--- src/rtl/pipe_pkg.sv ---
// Shared fetch-stage definitions: next-PC select codes, reset/bubble defaults,
// FSM state encoding and the {npc, inst} payload carried into IF/ID.
package pipe_pkg;

  localparam logic [1:0] PC_SEL_SEQ    = 2'b00;
  localparam logic [1:0] PC_SEL_BRANCH = 2'b01;
  localparam logic [1:0] PC_SEL_JUMP   = 2'b10;
  localparam logic [1:0] PC_SEL_REG    = 2'b11;

  localparam logic [31:0] RESET_PC_DEFAULT = 32'h0000_0000;
  localparam logic [31:0] NOP_INST_DEFAULT = 32'h0000_0000;

  typedef enum logic [1:0] {
    ST_IDLE,
    ST_REQ,
    ST_HOLD
  } fetch_state_t;

  typedef struct packed {
    logic [31:0] npc;
    logic [31:0] inst;
  } ifid_t;

  function automatic logic [31:0] word_align(input logic [31:0] addr);
    return {addr[31:2], 2'b00};
  endfunction

endpackage

--- src/rtl/pipe_fetch_buf.sv ---
// One-entry skid buffer holding a fetched {npc, inst} while IF/ID is stalled.
// Updates on the next edge; flush beats push, push beats pop.
module pipe_fetch_buf (
  input  logic        clk_i,
  input  logic        rst_ni,
  input  logic        push_i,
  input  logic        pop_i,
  input  logic        flush_i,
  input  logic [63:0] data_i,
  output logic [63:0] data_o,
  output logic        valid_o
);

  logic [63:0] data_q, data_d;
  logic        valid_q, valid_d;

  always_comb begin
    valid_d = valid_q;
    data_d  = data_q;
    if (flush_i) begin
      valid_d = 1'b0;
    end else if (push_i) begin
      valid_d = 1'b1;
      data_d  = data_i;
    end else if (pop_i) begin
      valid_d = 1'b0;
    end
  end

  always_ff @(posedge clk_i or negedge rst_ni) begin
    if (!rst_ni) begin
      valid_q <= 1'b0;
      data_q  <= '0;
    end else begin
      valid_q <= valid_d;
      data_q  <= data_d;
    end
  end

  assign data_o  = data_q;
  assign valid_o = valid_q;

endmodule

--- src/rtl/pipe_fetch.sv ---
// Fetch stage: PC/redirect logic, imem request FSM and IF/ID register; ack reaches IF/ID one edge later.
// On an ID stall one in-flight word skids into the buffer and requests pause until the stall clears.
module pipe_fetch
  import pipe_pkg::*;
#(
  parameter logic [31:0] RESET_PC = RESET_PC_DEFAULT,
  parameter logic [31:0] NOP_INST = NOP_INST_DEFAULT
) (
  input  logic        in_clk,
  input  logic        in_rst,
  input  logic        in_stall,
  input  logic [1:0]  in_pc_sel,
  input  logic [31:0] in_pc_baddr,
  input  logic [31:0] in_pc_jaddr,
  input  logic [31:0] in_rs_data,
  output logic        out_imem_req,
  output logic [31:0] out_imem_addr,
  input  logic        in_imem_ack,
  input  logic [31:0] in_imem_rdata,
  output logic [31:0] out_npc,
  output logic [31:0] out_instruction,
  output logic        out_valid
);

  fetch_state_t state_q;
  logic [31:0]  pc_q;
  logic [31:0]  npc_q;
  logic [31:0]  inst_q;
  logic         valid_q;
  logic         req_q;

  logic [31:0]  pc_plus4;
  logic [31:0]  target;
  logic         redirect;
  logic         buf_push;
  logic         buf_pop;
  logic         buf_vld;
  ifid_t        push_entry;
  ifid_t        buf_entry;

  assign pc_plus4 = pc_q + 32'd4;

  always_comb begin
    case (in_pc_sel)
      PC_SEL_BRANCH: target = word_align(in_pc_baddr);
      PC_SEL_JUMP:   target = word_align(in_pc_jaddr);
      PC_SEL_REG:    target = word_align(in_rs_data);
      default:       target = pc_plus4;
    endcase
  end

  // Only a real instruction leaving IF/ID this cycle can steer the PC.
  assign redirect = valid_q && !in_stall && (in_pc_sel != PC_SEL_SEQ);

  assign push_entry = '{npc: pc_plus4, inst: in_imem_rdata};
  assign buf_push   = (state_q == ST_REQ) && in_imem_ack && in_stall;
  assign buf_pop    = (state_q == ST_HOLD) && !in_stall && !redirect;

  pipe_fetch_buf u_buf (
    .clk_i   (in_clk),
    .rst_ni  (in_rst),
    .push_i  (buf_push),
    .pop_i   (buf_pop),
    .flush_i (redirect),
    .data_i  (push_entry),
    .data_o  (buf_entry),
    .valid_o (buf_vld)
  );

  always_ff @(posedge in_clk or negedge in_rst) begin
    if (!in_rst) begin
      state_q <= ST_IDLE;
      pc_q    <= RESET_PC;
      req_q   <= 1'b0;
      npc_q   <= 32'h0;
      inst_q  <= NOP_INST;
      valid_q <= 1'b0;
    end else begin
      case (state_q)
        ST_IDLE: begin
          state_q <= ST_REQ;
          req_q   <= 1'b1;
        end
        ST_REQ: begin
          if (redirect) begin
            // Any ack landing this cycle belongs to the wrong path and is dropped.
            pc_q    <= target;
            inst_q  <= NOP_INST;
            valid_q <= 1'b0;
          end else if (in_imem_ack) begin
            pc_q <= pc_plus4;
            if (in_stall) begin
              state_q <= ST_HOLD;
              req_q   <= 1'b0;
            end else begin
              npc_q   <= pc_plus4;
              inst_q  <= in_imem_rdata;
              valid_q <= 1'b1;
            end
          end else if (!in_stall) begin
            inst_q  <= NOP_INST;
            valid_q <= 1'b0;
          end
        end
        ST_HOLD: begin
          if (!in_stall) begin
            state_q <= ST_REQ;
            req_q   <= 1'b1;
            if (redirect) begin
              pc_q    <= target;
              inst_q  <= NOP_INST;
              valid_q <= 1'b0;
            end else begin
              npc_q   <= buf_entry.npc;
              inst_q  <= buf_entry.inst;
              valid_q <= buf_vld;
            end
          end
        end
        default: begin
          state_q <= ST_IDLE;
          req_q   <= 1'b0;
        end
      endcase
    end
  end

  assign out_imem_req    = req_q;
  assign out_imem_addr   = pc_q;
  assign out_npc         = npc_q;
  assign out_instruction = inst_q;
  assign out_valid       = valid_q;

endmodule

--- config.mk ---
export PLATFORM = ihp-sg13g2
export DESIGN_NAME = pipe_fetch
export DESIGN_NICKNAME = d
export VERILOG_FILES = /design/src/rtl/pipe_pkg.sv /design/src/rtl/pipe_fetch_buf.sv /design/src/rtl/pipe_fetch.sv
export SDC_FILE = /design/constraint.sdc
export NUM_CORES = 1
export LEC_CHECK = 0
export ABC_CLOCK_PERIOD_IN_PS = 4050
export BUFFER_PORTS_ARGS = -buffer_cell sg13g2_buf_4
export CORE_MARGIN = 20
export CORE_UTILIZATION = 60
export CTS_BUF_LIST = sg13g2_buf_8
export CTS_CLUSTER_SIZE = 4
export DETAILED_ROUTE_END_ITERATION = 16
export PLACE_DENSITY = 0.89
export SLEW_MARGIN = 20
export SYNTH_ARGS = -nofsm -noshare
export SYNTH_HDL_FRONTEND = slang
export SYNTH_HIERARCHICAL = 1
export SYNTH_SLANG_ARGS = --single-unit
--- constraint.sdc ---
create_clock -name in_clk -period 4.05 [get_ports in_clk]
set_input_delay 0.405 -clock in_clk [delete_from_list [all_inputs] [get_ports in_clk]]
set_output_delay 0.405 -clock in_clk [all_outputs]
set_load 0.1 [all_outputs]
--- ihp-sg13g2_excerpts/config.mk ---
# From ihp-sg13g2/config.mk (excerpt)
# A value set with ?= is a default, which the design's own settings replace.
export DONT_USE_CELLS += \
sg13g2_lgcp_1 \
sg13g2_sighold \
sg13g2_slgcp_1 \
sg13g2_dfrbp_2
export CORE_MARGIN ?= 17.5
export PLACE_DENSITY ?= 0.65
export MIN_ROUTING_LAYER    ?= Metal2
export MAX_ROUTING_LAYER    ?= Metal5
--- ihp-sg13g2_excerpts/tech.lef ---
# From ihp-sg13g2/lef/sg13g2_tech.lef (excerpt)
LAYER Metal1
  TYPE ROUTING ;
  DIRECTION HORIZONTAL ;
  PITCH 0.42 ;
  WIDTH 0.16 ;
END Metal1
LAYER Metal2
  TYPE ROUTING ;
  DIRECTION VERTICAL ;
  PITCH 0.48 ;
  WIDTH 0.20 ;
END Metal2
LAYER Metal3
  TYPE ROUTING ;
  DIRECTION HORIZONTAL ;
  PITCH 0.42 ;
  WIDTH 0.20 ;
END Metal3
LAYER Metal4
  TYPE ROUTING ;
  DIRECTION VERTICAL ;
  PITCH 0.48 ;
  WIDTH 0.20 ;
END Metal4
LAYER Metal5
  TYPE ROUTING ;
  DIRECTION HORIZONTAL ;
  PITCH 0.42 ;
  WIDTH 0.20 ;
END Metal5
# From ihp-sg13g2/lef/sg13g2_stdcell.lef (excerpt)
SITE CoreSite
  CLASS CORE ;
  SIZE 0.48 BY 3.78 ;
END CoreSite
--- ihp-sg13g2_excerpts/setRC.tcl ---
# From ihp-sg13g2/setRC.tcl (excerpt)
# Resistance in kohm and capacitance in pF, per um of wire. Final timing uses extracted values instead.
set_layer_rc -layer Metal2 -resistance 2.53519E-03 -capacitance 1.69121E-04
set_layer_rc -layer Metal3 -resistance 1.54329E-03 -capacitance 1.82832E-04
set_layer_rc -layer Metal4 -resistance 6.31424E-04 -capacitance 1.66454E-04
set_layer_rc -layer Metal5 -resistance 6.84051E-04 -capacitance 8.57431E-05
set_wire_rc -signal -resistance 2.07259E-03 -capacitance 1.73072E-04
set_wire_rc -clock -resistance 2.48603E-03 -capacitance 1.44812E-04
--- ihp-sg13g2_excerpts/cells.lib ---
/* An excerpt, not the whole library; the values are those that the flow read. It holds, for a
   selection of cell families, the type with the most instances after synthesis of run 1. It also
   covers part of the worst setup path after layout of run 1. Delay tables are given for some arcs
   of that path, cut to the rows and columns near its slews and loads. Where several tables fit an
   arc's edges, the slowest sets its delay; tables that set no delay on this path are left out.
   Other cells, attributes and tables are omitted. */
/* ihp-sg13g2/lib/sg13g2_stdcell_typ_1p20V_25C.lib */
library (sg13g2_stdcell_typ_1p20V_25C) {
  delay_model : table_lookup;
  capacitive_load_unit (1,pf);
  leakage_power_unit : "1pW";
  time_unit : "1ns";
  voltage_unit : "1V";
  input_threshold_pct_fall : 50;
  input_threshold_pct_rise : 50;
  nom_temperature : 25;
  nom_voltage : 1.2;
  output_threshold_pct_fall : 50;
  output_threshold_pct_rise : 50;
  slew_lower_threshold_pct_fall : 20;
  slew_lower_threshold_pct_rise : 20;
  slew_upper_threshold_pct_fall : 80;
  slew_upper_threshold_pct_rise : 80;
  operating_conditions (sg13g2_stdcell_typ_1p20V_25C) {
    process : 1;
    temperature : 25;
    voltage : 1.2;
  }
  lu_table_template (TIMING_DELAY_7x7ds1) {
    variable_1 : input_net_transition;
    variable_2 : total_output_net_capacitance;
  }
  cell (sg13g2_a21o_1) {
    area : 12.7008;
    pin (X) {
      direction : "output";
      function : "((A1*A2)+B1)";
      max_capacitance : 0.3;
      timing () {
        related_pin : "A1";
        timing_sense : positive_unate;
        timing_type : combinational;
        when : "!B1";
        cell_fall (TIMING_DELAY_7x7ds1) {
          index_1 ("0.174, 0.3294");
          index_2 ("0.001, 0.0234");
          values ( \
            "0.142003, 0.208081", \
            "0.171254, 0.24099" \
          );
        }
      }
    }
    pin (A1) {
      direction : "input";
      capacitance : 0.00271758;
    }
    pin (A2) {
      direction : "input";
      capacitance : 0.00280734;
    }
    pin (B1) {
      direction : "input";
      capacitance : 0.00263163;
    }
  }
  cell (sg13g2_a221oi_1) {
    area : 14.5152;
    pin (Y) {
      direction : "output";
      function : "!((A1*A2)+(B1*B2)+C1)";
      max_capacitance : 0.3;
      timing () {
        related_pin : "C1";
        timing_sense : negative_unate;
        timing_type : combinational;
        when : "(!A1 * !A2 * B1 * !B2)";
        cell_rise (TIMING_DELAY_7x7ds1) {
          index_1 ("0.0186, 0.0966");
          index_2 ("0.039, 0.0648");
          values ( \
            "0.341697, 0.529318", \
            "0.37449, 0.563122" \
          );
        }
      }
    }
    pin (A1) {
      direction : "input";
      capacitance : 0.00296655;
    }
    pin (A2) {
      direction : "input";
      capacitance : 0.00300247;
    }
    pin (B1) {
      direction : "input";
      capacitance : 0.00292453;
    }
    pin (B2) {
      direction : "input";
      capacitance : 0.00302059;
    }
    pin (C1) {
      direction : "input";
      capacitance : 0.0028559;
    }
  }
  cell (sg13g2_buf_1) {
    area : 7.2576;
    pin (X) {
      direction : "output";
      function : "A";
      max_capacitance : 0.3;
      timing () {
        related_pin : "A";
        timing_sense : positive_unate;
        timing_type : combinational;
        cell_rise (TIMING_DELAY_7x7ds1) {
          index_1 ("0.174, 0.3294, 0.6408, 1.263, 2.5074");
          index_2 ("0.039, 0.0648");
          values ( \
            "0.214343, 0.286279", \
            "0.246186, 0.317797", \
            "0.292117, 0.363637", \
            "0.358203, 0.429152", \
            "0.45348, 0.525325" \
          );
        }
        cell_fall (TIMING_DELAY_7x7ds1) {
          index_1 ("0.0186, 0.0966");
          index_2 ("0.001, 0.0234, 0.039");
          values ( \
            "0.0526983, 0.107891, 0.142774", \
            "0.0854813, 0.142136, 0.177085" \
          );
        }
      }
    }
    pin (A) {
      direction : "input";
      capacitance : 0.00226339;
    }
  }
  cell (sg13g2_dfrbpq_1) {
    area : 48.9888;
    cell_leakage_power : 510.516;
    pin (Q) {
      direction : "output";
      function : "IQ";
      max_capacitance : 0.3;
      timing () {
        related_pin : "CLK";
        timing_sense : non_unate;
        timing_type : rising_edge;
        cell_fall (TIMING_DELAY_7x7ds1) {
          index_1 ("0.0186, 0.0966, 0.174");
          index_2 ("0.001, 0.0234, 0.039");
          values ( \
            "0.154285, 0.209118, 0.243731", \
            "0.191894, 0.246853, 0.281603", \
            "0.217177, 0.272107, 0.306819" \
          );
        }
      }
    }
    pin (CLK) {
      direction : "input";
      capacitance : 0.00276968;
    }
    pin (D) {
      direction : "input";
      capacitance : 0.00141962;
    }
    pin (RESET_B) {
      direction : "input";
      capacitance : 0.00508666;
    }
    ff (IQ,IQN) {
      clear : "RESET_B'";
      clocked_on : "CLK";
      next_state : "D";
    }
  }
  cell (sg13g2_mux2_1) {
    area : 18.144;
    cell_leakage_power : 246.339;
    pin (X) {
      direction : "output";
      function : "(!S*A0)+(S*A1)";
      max_capacitance : 0.3;
    }
    pin (A0) {
      direction : "input";
      capacitance : 0.00278055;
    }
    pin (A1) {
      direction : "input";
      capacitance : 0.00288461;
    }
    pin (S) {
      direction : "input";
      capacitance : 0.00505031;
    }
  }
  cell (sg13g2_nand2b_1) {
    area : 9.072;
    pin (Y) {
      direction : "output";
      function : "!(!A_N*B)";
      max_capacitance : 0.3;
      timing () {
        related_pin : "A_N";
        timing_sense : positive_unate;
        timing_type : combinational;
        cell_fall (TIMING_DELAY_7x7ds1) {
          index_1 ("0.0186, 0.0966");
          index_2 ("0.0234, 0.039, 0.0648, 0.108");
          values ( \
            "0.158686, 0.222765, 0.32854, 0.505194", \
            "0.191487, 0.25572, 0.361616, 0.538731" \
          );
        }
      }
    }
    pin (A_N) {
      direction : "input";
      capacitance : 0.00224218;
    }
    pin (B) {
      direction : "input";
      capacitance : 0.00302537;
    }
  }
  cell (sg13g2_nor2_1) {
    area : 7.2576;
    cell_leakage_power : 82.9235;
    pin (Y) {
      direction : "output";
      function : "!(A+B)";
      max_capacitance : 0.3;
    }
    pin (A) {
      direction : "input";
      capacitance : 0.00304068;
    }
    pin (B) {
      direction : "input";
      capacitance : 0.00291906;
    }
  }
  cell (sg13g2_o21ai_1) {
    area : 9.072;
    cell_leakage_power : 126.64;
    pin (Y) {
      direction : "output";
      function : "!((A1+A2)*B1)";
      max_capacitance : 0.3;
      timing () {
        related_pin : "A2";
        timing_sense : negative_unate;
        timing_type : combinational;
        cell_rise (TIMING_DELAY_7x7ds1) {
          index_1 ("0.0186, 0.0966, 0.174");
          index_2 ("0.001, 0.0234");
          values ( \
            "0.0584838, 0.216364", \
            "0.0878974, 0.251992", \
            "0.108542, 0.286795" \
          );
        }
      }
    }
    pin (A1) {
      direction : "input";
      capacitance : 0.00337155;
    }
    pin (A2) {
      direction : "input";
      capacitance : 0.0033406;
    }
    pin (B1) {
      direction : "input";
      capacitance : 0.00320963;
    }
  }
}
# Cells and area after synthesis of run 1, for the excerpt's cell types

Cells by type:

| cell                          | count | total area (µm²) |
|---|---|---|
| dfrbpq_1                      | 164   | 8,034.2 |
| o21ai_1                       | 122   | 1,106.8 |
| mux2_1                        | 104   | 1,887.0 |
| nor2_1                        | 87    | 631.4 |
| buf_1                         | 54    | 391.9 |
| nand2b_1                      | 16    | 145.2 |
| a21o_1                        | 5     | 63.5 |
| a221oi_1                      | 2     | 29.0 |
| types not in the excerpt (26) | 340   | 3,562.9 |
| total                         | 894   | 15,851.8 |

# Slew, load and delay along the final worst setup path of run 1

Loads are pin plus wire capacitance. Wire resistance can move a delay away from a plain table lookup.

Path kind: register -> register
Launch clock arrival: 0.3036 ns

Arc by arc:

| cell     | arc    | transitions | input wire delay (ns) | slew at the input (ns) | fanout | load (pF) | cell delay (ns) |
|---|---|---|---|---|---|---|---|
| dfrbpq_1 | CLK->Q | rise->fall  | 0.0000                | 0.0260                 | 4      | 0.0152    | 0.1924 |
| buf_1    | A->X   | fall->fall  | 0.0002                | 0.0545                 | 7      | 0.0278    | 0.1334 |
| nand2b_1 | A_N->Y | fall->fall  | 0.0001                | 0.0921                 | 8      | 0.0422    | 0.2667 |
| a21o_1   | A1->X  | fall->fall  | 0.0003                | 0.2463                 | 4      | 0.0176    | 0.2059 |
| a221oi_1 | C1->Y  | fall->rise  | 0.0001                | 0.0732                 | 8      | 0.0488    | 0.4357 |
| buf_1    | A->X   | rise->rise  | 0.0009                | 0.6522                 | 8      | 0.0413    | 0.2994 |
| buf_1    | A->X   | rise->rise  | 0.0007                | 0.1760                 | 8      | 0.0481    | 0.2392 |
| o21ai_1  | B1->Y  | rise->fall  | 0.0016                | 0.2009                 | 1      | 0.0081    | 0.1101 |
| o21ai_1  | A2->Y  | fall->rise  | 0.0001                | 0.0858                 | 1      | 0.0048    | 0.1114 |

Arrival: 2.3018 ns
Data required time: 4.2213 ns
Setup slack: 1.9195 ns

==> summary.md, run 1 <==
| Metric | Value |
|---|---|
| CP delay by family, top | compound AO/OA/AOI/OAI gates |
| Top post-synthesis cells by count | dfrbpq_1, o21ai_1, mux2_1 |
| Via count | 7749 |
| Die X-Extent | 202.6 µm |
| TritonCTS Sinks | 164 |
| Slowest stage delay, CP | 0.44 ns |
| Fin crit share | 52.60% |
| Post-synth cell types | 34 |
| Finished Layout Cells | 1196 |
| Max Slew Vio Count | 0 |
| Post-CTS setup buffer count | 0 |
| Yosys reg bits | 164 |
| Clock skew | 0.008920 ns |
| CTS root buf | buf_8 |
| GRT Residual Overflow | 0 |
| Leak | 0.5405 µW |
| Final setup viols | 0 |
| Area growth syn-to-layout | 27.04% |
| Hold_buf cts | 0 |
| WHS | 0.2690 ns |
| Status | finished, violations left |
| Post-Syn Area | 15850 µm² |
| Final core utilization | 78.20% |
| Clock Latency Late Sink | 0.31 ns |
| Peak supply drop | 6.052 mV |
| CTS tree | built |
| # nets final | 1328 |
| Synthesis Warnings | 4 |
| TritonCTS Buffers | 49 |
| Main combinational cell family by area after synthesis | compound AO/OA/AOI/OAI gates |
| Count leader, synth | dfrbpq_1 |
| Drt wl/cell | 31.74 µm |
| Share of cells above drive strength 1 | 23.58% |
| Slowest stage cell, crit path | a221oi_1 |
| Die area | 41030 µm² |
| Clock slew at reported path FFs | 0.03 ns |
| Initial antenna violation count | 0 |
| Tot GR Track Use | 12.14% |
| Main synth FF type | dfrbpq_1 |
| Max transition margin | 73.99% |
| # H-tree levels | 5 |
| Syn avg cell area | 17.73 µm² |
| Top Metal Used | Metal4 |
| Pre-CTS setup slack | 1.823 ns |
| Final ANT Viol Nets | 0 |
| FP Rows | 42 |
| Vias/cell | 6.479 |
| Failing checks | max-fanout violations |
| Routed Metal3 length | 17300 µm |
| Tightest Hold Check Type | in -> reg |
| Crit path DAT | 2.30 ns |
| Endpoints failing hold | 0 |
| Ant. Diodes | 0 |
| Final WL | 37970 µm |
| I/O pin count | 232 |
| # DRC | 0 |
| First-pass GRT wire length | 57430 µm |
| Crit Path Category | reg -> reg |
| Post-synthesis compound-gate area fraction | 14.46% |
| CP Cell Sequence | buf_1 > nand2b_1 > a21o_1 > a221oi_1 > buf_1 > buf_1 > o21ai_1 > o21ai_1 |
| Metal2 wire length | 19290 µm |
| Setup Total Neg Slack | 0 ns |
| Area share of the largest cell type after synthesis | 50.68% |
| Number of global-route vias before repair | 7852 |
| Seq/Total Area, Yosys | 50.68% |
| DPL Wire Length | 29860 µm |
| Worst Path Buf+Inv | 3 |
| Final worst path period need | 2.130 ns |
| Fmax achieved | 469.4 MHz |
| Max-fanout violation count | 1 |
| Resize count post-CTS | 0 |
| Min setup slack post-route | 1.920 ns |
| Mux contribution to synthesized area | 11.90% |
| Simple-gate share of the synthesized area | 13.96% |
| Metal4 Wirelength | 1369 µm |
| Post-Syn Nets | 1028 |
| PwrDens | 363.1 nW/µm² |
| XOR/XNOR share of the synthesized area | 2.655% |
| Largest net degree at the start of global routing | 17 |
| 1st-pass router iterations | 4 |
| Post-synth top area cell | dfrbpq_1 |
| Area contributors post-synth | dfrbpq_1, mux2_1, o21ai_1 |
| Starting Density | 61.55% |
| DR iter-0 viols | 474 |
| Max Cap Viol | 0 |
| RSZ-0062 raised after global routing | no |
| Crit path max fanout | 8 |
| N_taps | 0 |
| Mapped Cells | 894 |
| Slew @ Worst Pin | 0.6522 ns |
| Core area | 25760 µm² |
| Max Buffers Root-to-Sink | 3 |
| Inst Count DP | 1143 |
| CP endpoint kind | flip-flop |
| Worst path required time | 4.22 ns |
| Top cell by count, worst path | buf_1 |
| CP Launch Type | flip-flop |
| Gpl congestion | 0.6813 |
| Die height | 202.6 µm |
| PortBufs | 225 |
cell families (layout without fill, tap and decap cells):
| group | count (synthesis) | in the layout |
|---|---|---|
| simple gates | 264 | 264 |
| compound gates | 237 | 237 |
| flops | 164 | 164 |
| mux | 104 | 104 |
| buf+inv | 96 | 398 |
| xor+xnor | 29 | 29 |
area by class of cell:
| type | instances | area [µm²] |
|---|---|---|
| fillers | 959 | 5616 |
| repair buffers | 332 | 4042 |
| clock buffers | 49 | 1156 |
| clock inverters | 4 | 21.77 |
| inverters | 13 | 70.76 |
| multi-input cells | 634 | 6817 |
| flip-flops and latches | 164 | 8034 |
worst paths after layout:
| check | startpoint | endpoint | slack [ns] | cells past startpoint |
|---|---|---|---|---|
| worst min-delay path | in_stall | state_q[0] | 0.27 | 2 |
| worst min register to register | out_npc[12] | out_npc[12] | 0.28 | 2 |
| worst max register to register | state_q[0] | out_npc[19] | 1.92 | 8 |
| worst max-delay path | state_q[0] | out_npc[19] | 1.92 | 8 |
| min in group asynchronous | in_rst | u_buf/data_o[60] | 0.32 | 1 |
| max in group asynchronous | in_rst | out_imem_addr[15] | 2.74 | 5 |
layer usage:
layer   up-vias  global-route usage [%]
Metal1     3887                       -
Metal2     3635                   29.93
Metal3      227                   19.40
Metal4        0                  0.3970
Metal5        -                       0
report_power, final:
part / switching, µW / internal [µW]
sequential: 335 / 3000
clock: 483 / 887
combinational: 1810 / 796
total: 2630 / 4680
cell usage in the layout, fill, tap and decap left out, types with 12 or more instances in the layout:
cell type,netlist,layout
o21ai_1,122,122
nor2_1,87,87
a22oi_1,64,64
buf_4,3,225
nor3_1,22,22
xnor2_1,19,19
nand3_1,14,14
buf_8,3,49
mux2_1,104,104
dfrbpq_1,164,164
a21oi_1,44,44
and2_1,12,12
buf_1,54,107
nand2b_1,16,16
nand2_1,76,76
inv_1,13,17
flip-flops by register name, summed over array words and instances (netlist names):
| signal | cells |
|---|---|
| out_imem_addr | 32 |
| out_instruction | 32 |
| out_npc | 32 |
| out_valid | 1 |
| state_q | 2 |
| u_buf/data_o | 64 |
| u_buf/valid_o | 1 |
per-stage QoR:
step	total power, µW	cell area (µm²)
after global placement	5860	18960
after floorplan	5165	15850
after global routing	7567	20140
after CTS	7327	20140
final	7314	20140
after detailed placement	5937	18960
Power figures use the tool's default switching activity.
==> run 2, diff against run 1 <==
ABC_CLOCK_PERIOD_IN_PS = 2020   (was 4050)
CORE_UTILIZATION = 56   (was 60)
PLACE_DENSITY = 0.84   (was 0.89)
clock period = 2.02 ns   (was 4.05 ns; I/O delays follow)
==> summary.md, run 2 (synthesis gave the netlist of run 1 again) <==
| Metric | Value |
|---|---|
| Worst Path Buf+Inv | 0 (-3) |
| TritonCTS Buffers | 49 (unchanged) |
| # nets final | 1349 (+1.6%) |
| Starting Density | 58.06% (-3.5 points) |
| DPL Wire Length | 29140 µm (-2.4%) |
| Share of cells above drive strength 1 | 24.16% (+0.58 points) |
| Slowest stage delay, CP | 0.38 ns (-0.06 ns) |
| Post-CTS setup buffer count | 0 (unchanged) |
| Fin crit share | 90.04% (+37 points) |
| N_taps | 0 (unchanged) |
| CTS tree | built |
| Peak supply drop | 16.90 mV (+180%) |
| Crit path DAT | 2.01 ns (-0.29 ns) |
| Final WL | 37090 µm (-2.3%) |
| Worst path required time | 2.21 ns (-2.01 ns) |
| FP Rows | 43 (+2.4%) |
| Switching share of power | 35.72% (-0.24 points) |
| Vias/cell | 6.371 (-1.7%) |
| Area growth syn-to-layout | 28.14% |
| GRT Residual Overflow | 0 (unchanged) |
| Die X-Extent | 208.3 µm (+2.8%) |
| Commonest non-fill, non-tap cell in the layout | buf_4 |
| Combinational share of power | 35.6% (about the same) |
| Int Power | 9411 µW (+100%) |
| Status | finished, violations left |
| CP delay by family, top | simple AND/OR/NAND/NOR gates |
| CP Cell Sequence | nand4_1 > nor4_2 > nand4_1 > nor2_2 > mux2_1 > a21o_1 |
| PwrDens | 720.7 nW/µm² (+98%) |
| Commonest non-fill, non-tap cells in the layout | buf_4, dfrbpq_1, o21ai_1 |
| Max Cap Viol | 0 (unchanged) |
| CP endpoint kind | flip-flop |
| Seq pwr share | 45.6% (about the same) |
| I/O pin count | 232 (unchanged) |
| Clock power share | 18.8% (about the same) |
| # H-tree levels | 5 (unchanged) |
| Crit path max fanout | 8 (unchanged) |
| Max Buffers Root-to-Sink | 3 (unchanged) |
| Clock skew | 0.009255 ns (+0.0003345 ns) |
| Slowest stage cell, crit path | nand4_1 |
| Tot GR Track Use | 11.41% (-0.72 points) |
| Endpoints failing hold | 0 (unchanged) |
| Final setup viols | 0 (unchanged) |
| Max Slew Vio Count | 0 (unchanged) |
| Drt wl/cell | 30.47 µm (-4.0%) |
| Ant. Diodes | 0 (unchanged) |
| Clock Latency Late Sink | 0.31 ns (about the same) |
| Final worst path period need | 1.819 ns (-0.3117 ns) |
| Gpl congestion | 0.6769 (-0.65%) |
| CTS root buf | buf_8 |
| RSZ-0062 raised after global routing | no |
| 1st-pass router iterations | 4 (unchanged) |
| Psw | 5230 µW (+99%) |
| TritonCTS Sinks | 164 (unchanged) |
| Final ANT Viol Nets | 0 (unchanged) |
| Max transition margin | 76.13% (+2.1 points) |
| # DRC | 0 (unchanged) |
| Number of global-route vias before repair | 7962 (+1.4%) |
| DR iter-0 viols | 458 (-3.4%) |
| Post-DP Area | 19140 µm² (+0.92%) |
| Hold_buf cts | 0 (unchanged) |
| Via count | 7753 (+0.052%) |
| Leak | 0.6121 µW (+13%) |
| Core area | 27310 µm² (+6.0%) |
| Resize count post-CTS | 0 (unchanged) |
| Crit Path Category | reg -> reg |
| Die area | 43370 µm² (+5.7%) |
| Post-route cell area | 20320 µm² (+0.86%) |
| Slew @ Worst Pin | 0.5986 ns (-0.05362 ns) |
| PortBufs | 225 (unchanged) |
| Clock slew at reported path FFs | 0.03 ns (about the same) |
| Top cell by count, worst path | nand4_1 |
| Die height | 208.3 µm (+2.8%) |
| Fmax achieved | 549.8 MHz (+17%) |
| First-pass GRT wire length | 56150 µm (-2.2%) |
| Max-fanout violation count | 1 (unchanged) |
| Tightest Hold Check Type | in -> reg |
| CP Launch Type | flip-flop |
| Initial antenna violation count | 0 (unchanged) |
| Setup Total Neg Slack | 0 ns (unchanged) |
| Largest net degree at the start of global routing | 17 (unchanged) |
| Max reg flops | 64 (unchanged) |
| Failing checks | max-fanout violations |
[run 2: cell types whose count changed in the layout (fill, tap and decap cells not counted)]
cell	previous run	this run
buf_2	0	12
buf_1	107	116
[run 2: worst paths after layout]
kind                                  start                  end  slack [ns]  cells after the start
max                        out_imem_addr[2]    out_imem_addr[30]        0.20                      6
min                                in_stall           state_q[0]        0.07                      2
max reg2reg                out_imem_addr[2]    out_imem_addr[30]        0.20                      6
min reg2reg                     out_npc[10]          out_npc[10]        0.28                      2
max in group asynchronous            in_rst  out_instruction[17]        1.23                      4
min in group asynchronous            in_rst     out_imem_addr[5]        0.12                      1
[run 2: worst register-to-register path, delay by kind of cell, from the launching register on]
family	cells	stage delay, ns
muxes	1	0.19
DFF	1	0.26
and+or+nand+nor	4	1.13
AOI/OAI and AO/OA	1	0.11
[run 2: power groups by stage]
stage	Clock (µW)	Combinational [µW]	Sequential, µW
floorplan	0	1570	8790
global placement	0	5150	6640
detailed placement	0	5210	6690
CTS	2760	5250	6670
global route	2900	5500	6770
finish	2760	5210	6670
[run 2: per-layer routing]
layer   wire [µm]  vias up  track usage [%]
Metal1          -     3910                -
Metal2      18490     3601            27.67
Metal3      17320      240            18.85
Metal4       1267        2          0.06202
Metal5          5        -                0
[run 2: cell type report]
type                       instances  area (µm²)
timing repair buffer             353        4217
fill                            1143        6991
clock buffer                      49        1156
inverter                          13       70.76
sequential                       164        8034
multi-input combinational        634        6817
clock inverter                     4       21.77
[run 2: through the flow]
stage | hold WS, ns | total power, µW | util [%] | std cells | worst slack [ns]
global route | 0.05395 | 15180 | 74.40 | 1217 | 0.05007
finish | 0.06935 | 14640 | 74.40 | 1217 | 0.2012
CTS | 0.05901 | 14680 | 74.40 | 1217 | 0.2061
global placement | 0.2740 | 11790 | 70.09 | 1164 | 0.2793
detailed placement | 0.2795 | 11900 | 70.09 | 1164 | 0.2467
floorplan | 0.2745 | 10360 | - | 894 | 0.2048
==> run 3, diff against run 2 <==
ABC_CLOCK_PERIOD_IN_PS = 1500   (was 2020)
CORE_UTILIZATION = 50   (was 56)
PLACE_DENSITY = 0.79   (was 0.84)
clock period = 1.5 ns   (was 2.02 ns; I/O delays follow)
==> summary.md, run 3 (synthesis gave the netlist of run 1 again) <==
| Metric | Value |
|---|---|
| Tightest Hold Check Type | in -> reg |
| Commonest non-fill, non-tap cells in the layout | buf_4, dfrbpq_1, buf_1 |
| Clock skew | 0.009482 ns (+0.0002268 ns) |
| Commonest non-fill, non-tap cell in the layout | buf_4 |
| CTS root buf | buf_8 |
| Area growth syn-to-layout | 31.68% |
| Area of the multi-input gates | 6860 µm² (+0.64%) |
| Routed Metal3 length | 17440 µm (+0.68%) |
| Metal2 wire length | 18590 µm (+0.50%) |
| Core area | 30880 µm² (+13%) |
| Worst path required time | 1.67 ns (-0.54 ns) |
| Drt wl/cell | 29.11 µm (-4.5%) |
| Starting Density | 51.34% (-6.7 points) |
| TritonCTS Sinks | 164 (unchanged) |
| Initial antenna violation count | 0 (unchanged) |
| Crit Path Category | reg -> reg |
| Clock Latency Late Sink | 0.30 ns (about the same) |
| CP Cell Sequence | nand4_1 > nor4_2 > buf_2 > nand4_1 > buf_2 > xnor2_1 > buf_2 > nor2_2 > o21ai_1 |
| N_taps | 0 (unchanged) |
| Max transition margin | 86.88% (+11 points) |
| CP Launch Type | flip-flop |
| Status | finished, violations left |
| Power Total | 19870 µW (+36%) |
| Min setup slack post-route | 0.06114 ns (-0.1401 ns) |
| Fmax achieved | 695.0 MHz (+26%) |
| # DRC | 0 (unchanged) |
| Crit path DAT | 1.61 ns (-0.40 ns) |
| Ant. Diodes | 0 (unchanged) |
| Failing checks | max-fanout violations |
| Max reg flops | 64 (unchanged) |
| DR iter-0 viols | 355 (-22%) |
| Final setup viols | 0 (unchanged) |
| # nets final | 1396 (+3.5%) |
| PwrDens | 951.8 nW/µm² (+32%) |
| Tot GR Track Use | 10.09% (-1.3 points) |
| Top cell by count, worst path | buf_2 |
| CTS tree | built |
| Peak supply drop | 14.15 mV (-16%) |
| Reg area | 8074 µm² (+0.50%) |
| Final ANT Viol Nets | 0 (unchanged) |
| CP endpoint kind | flip-flop |
| Endpoints failing hold | 0 (unchanged) |
| Max-fanout violation count | 1 (unchanged) |
| # H-tree levels | 5 (unchanged) |
| Seq pwr share | 45.1% (-0.5 points) |
| Int Power | 12840 µW (+36%) |
| Final core utilization | 67.60% (-6.8 points) |
| Max Buffers Root-to-Sink | 3 (unchanged) |
| Gpl congestion | 0.6687 (-1.2%) |
| Setup Total Neg Slack | 0 ns (unchanged) |
| Vias/cell | 6.028 (-5.4%) |
| Share of cells above drive strength 1 | 27.57% (+3.4 points) |
| CP delay by family, top | simple AND/OR/NAND/NOR gates |
| I/O pin count | 232 (unchanged) |
| Max Slew Vio Count | 0 (unchanged) |
| RSZ-0062 raised after global routing | yes |
| First-pass GRT wire length | 55410 µm (-1.3%) |
| Slowest stage delay, CP | 0.23 ns (-0.15 ns) |
| Switching share of power | 35.39% (-0.33 points) |
| Number of global-route vias before repair | 7937 (-0.31%) |
| PortBufs | 225 (unchanged) |
| Clock slew at reported path FFs | 0.03 ns (about the same) |
| Slew @ Worst Pin | 0.3290 ns (-0.2696 ns) |
| Combinational share of power | 36.3% (+0.7 points) |
| Leak | 0.8013 µW (+31%) |
| Pre-CTS setup slack | 0.02243 ns (-0.2243 ns) |
| Crit path max fanout | 8 (unchanged) |
| Largest net degree at the start of global routing | 17 (unchanged) |
| Die height | 218.1 µm (+4.7%) |
| Fin crit share | 95.92% (+5.9 points) |
| Die area | 47550 µm² (+9.6%) |
| Worst Path Buf+Inv | 3 (+3) |
| Clock power share | 18.6% (-0.2 points) |
| Top Metal Used | Metal4 |
| Metal4 Wirelength | 835 µm (-34%) |
| Final WL | 36860 µm (-0.61%) |
| Max Cap Viol | 0 (unchanged) |
| Via count | 7631 (-1.6%) |
| Psw | 7032 µW (+34%) |
| TritonCTS Buffers | 49 (unchanged) |
| Filler instances | 1433 (+25%) |
| GRT Residual Overflow | 0 (unchanged) |
| Slowest stage cell, crit path | dfrbpq_2 |
| DPL Wire Length | 29690 µm (+1.9%) |
| Die X-Extent | 218.1 µm (+4.7%) |
| Final worst path period need | 1.439 ns (-0.3799 ns) |
| FP Rows | 46 (+7.0%) |
| WHS | 0.04523 ns (-0.02412 ns) |
| 1st-pass router iterations | 5 (+1) |
[run 3: repair_timing]
action,CTS,global route
setup buffers,4,18
endpoints found under the hold margin,1,0
setup endpoints to repair,11,71
hold buffers,1,0
gates resized for setup,1,15
pin swaps,4,20
[run 3: layout make-up]
type,count,share of cell area (%)
repair buffers,400,22.43
clock buffers,49,5.536
clock inverters,6,0.1564
flip-flops and latches,164,38.68
inverters,13,0.3390
multi-input cells,634,32.86
[run 3: stage by stage]
| step | instances | instance area [µm²] |
|---|---|---|
| detailed placement | 1188 | 19440 |
| CTS | 1248 | 20680 |
| floorplan | 894 | 15940 |
| global route | 1266 | 20880 |
| global placement | 1188 | 19440 |
| finish | 1266 | 20880 |
[run 3: worst paths after layout]
kind,slack [ns],from,cells past startpoint,to
min in group asynchronous,0.06,in_rst,1,out_instruction[1]
max in group asynchronous,0.95,in_rst,3,out_npc[12]
worst min register to register,0.28,out_instruction[4],2,out_instruction[4]
worst max-delay path,0.06,out_imem_addr[15],9,out_npc[26]
worst min-delay path,0.05,in_imem_rdata[29],2,u_buf/data_o[29]
worst max register to register,0.06,out_imem_addr[15],9,out_npc[26]
[run 3: worst register-to-register path, stage by stage (launching register included)]
cell	delay, ns
dfrbpq_2	0.23
nand4_1	0.21
nor4_2	0.19
buf_2	0.14
nand4_1	0.10
buf_2	0.12
xnor2_1	0.09
buf_2	0.12
nor2_2	0.03
o21ai_1	0.07
[run 3: routing by layer]
layer | vias to the layer above | GRT usage [%]
Metal5 | - | 0
Metal4 | 0 | 0
Metal3 | 123 | 17.01
Metal2 | 3486 | 24.08
Metal1 | 4022 | -
[run 3: power by group through the flow]
stage | logic (µW) | registers [µW] | clock network, µW
2_1_floorplan | 2130 | 11900 | 0
3_3_place_gp | 7100 | 8950 | 0
3_5_place_dp | 7170 | 9010 | 0
4_1_cts | 7220 | 8970 | 3710
5_1_grt | 7620 | 9110 | 3910
6_report | 7200 | 8970 | 3700
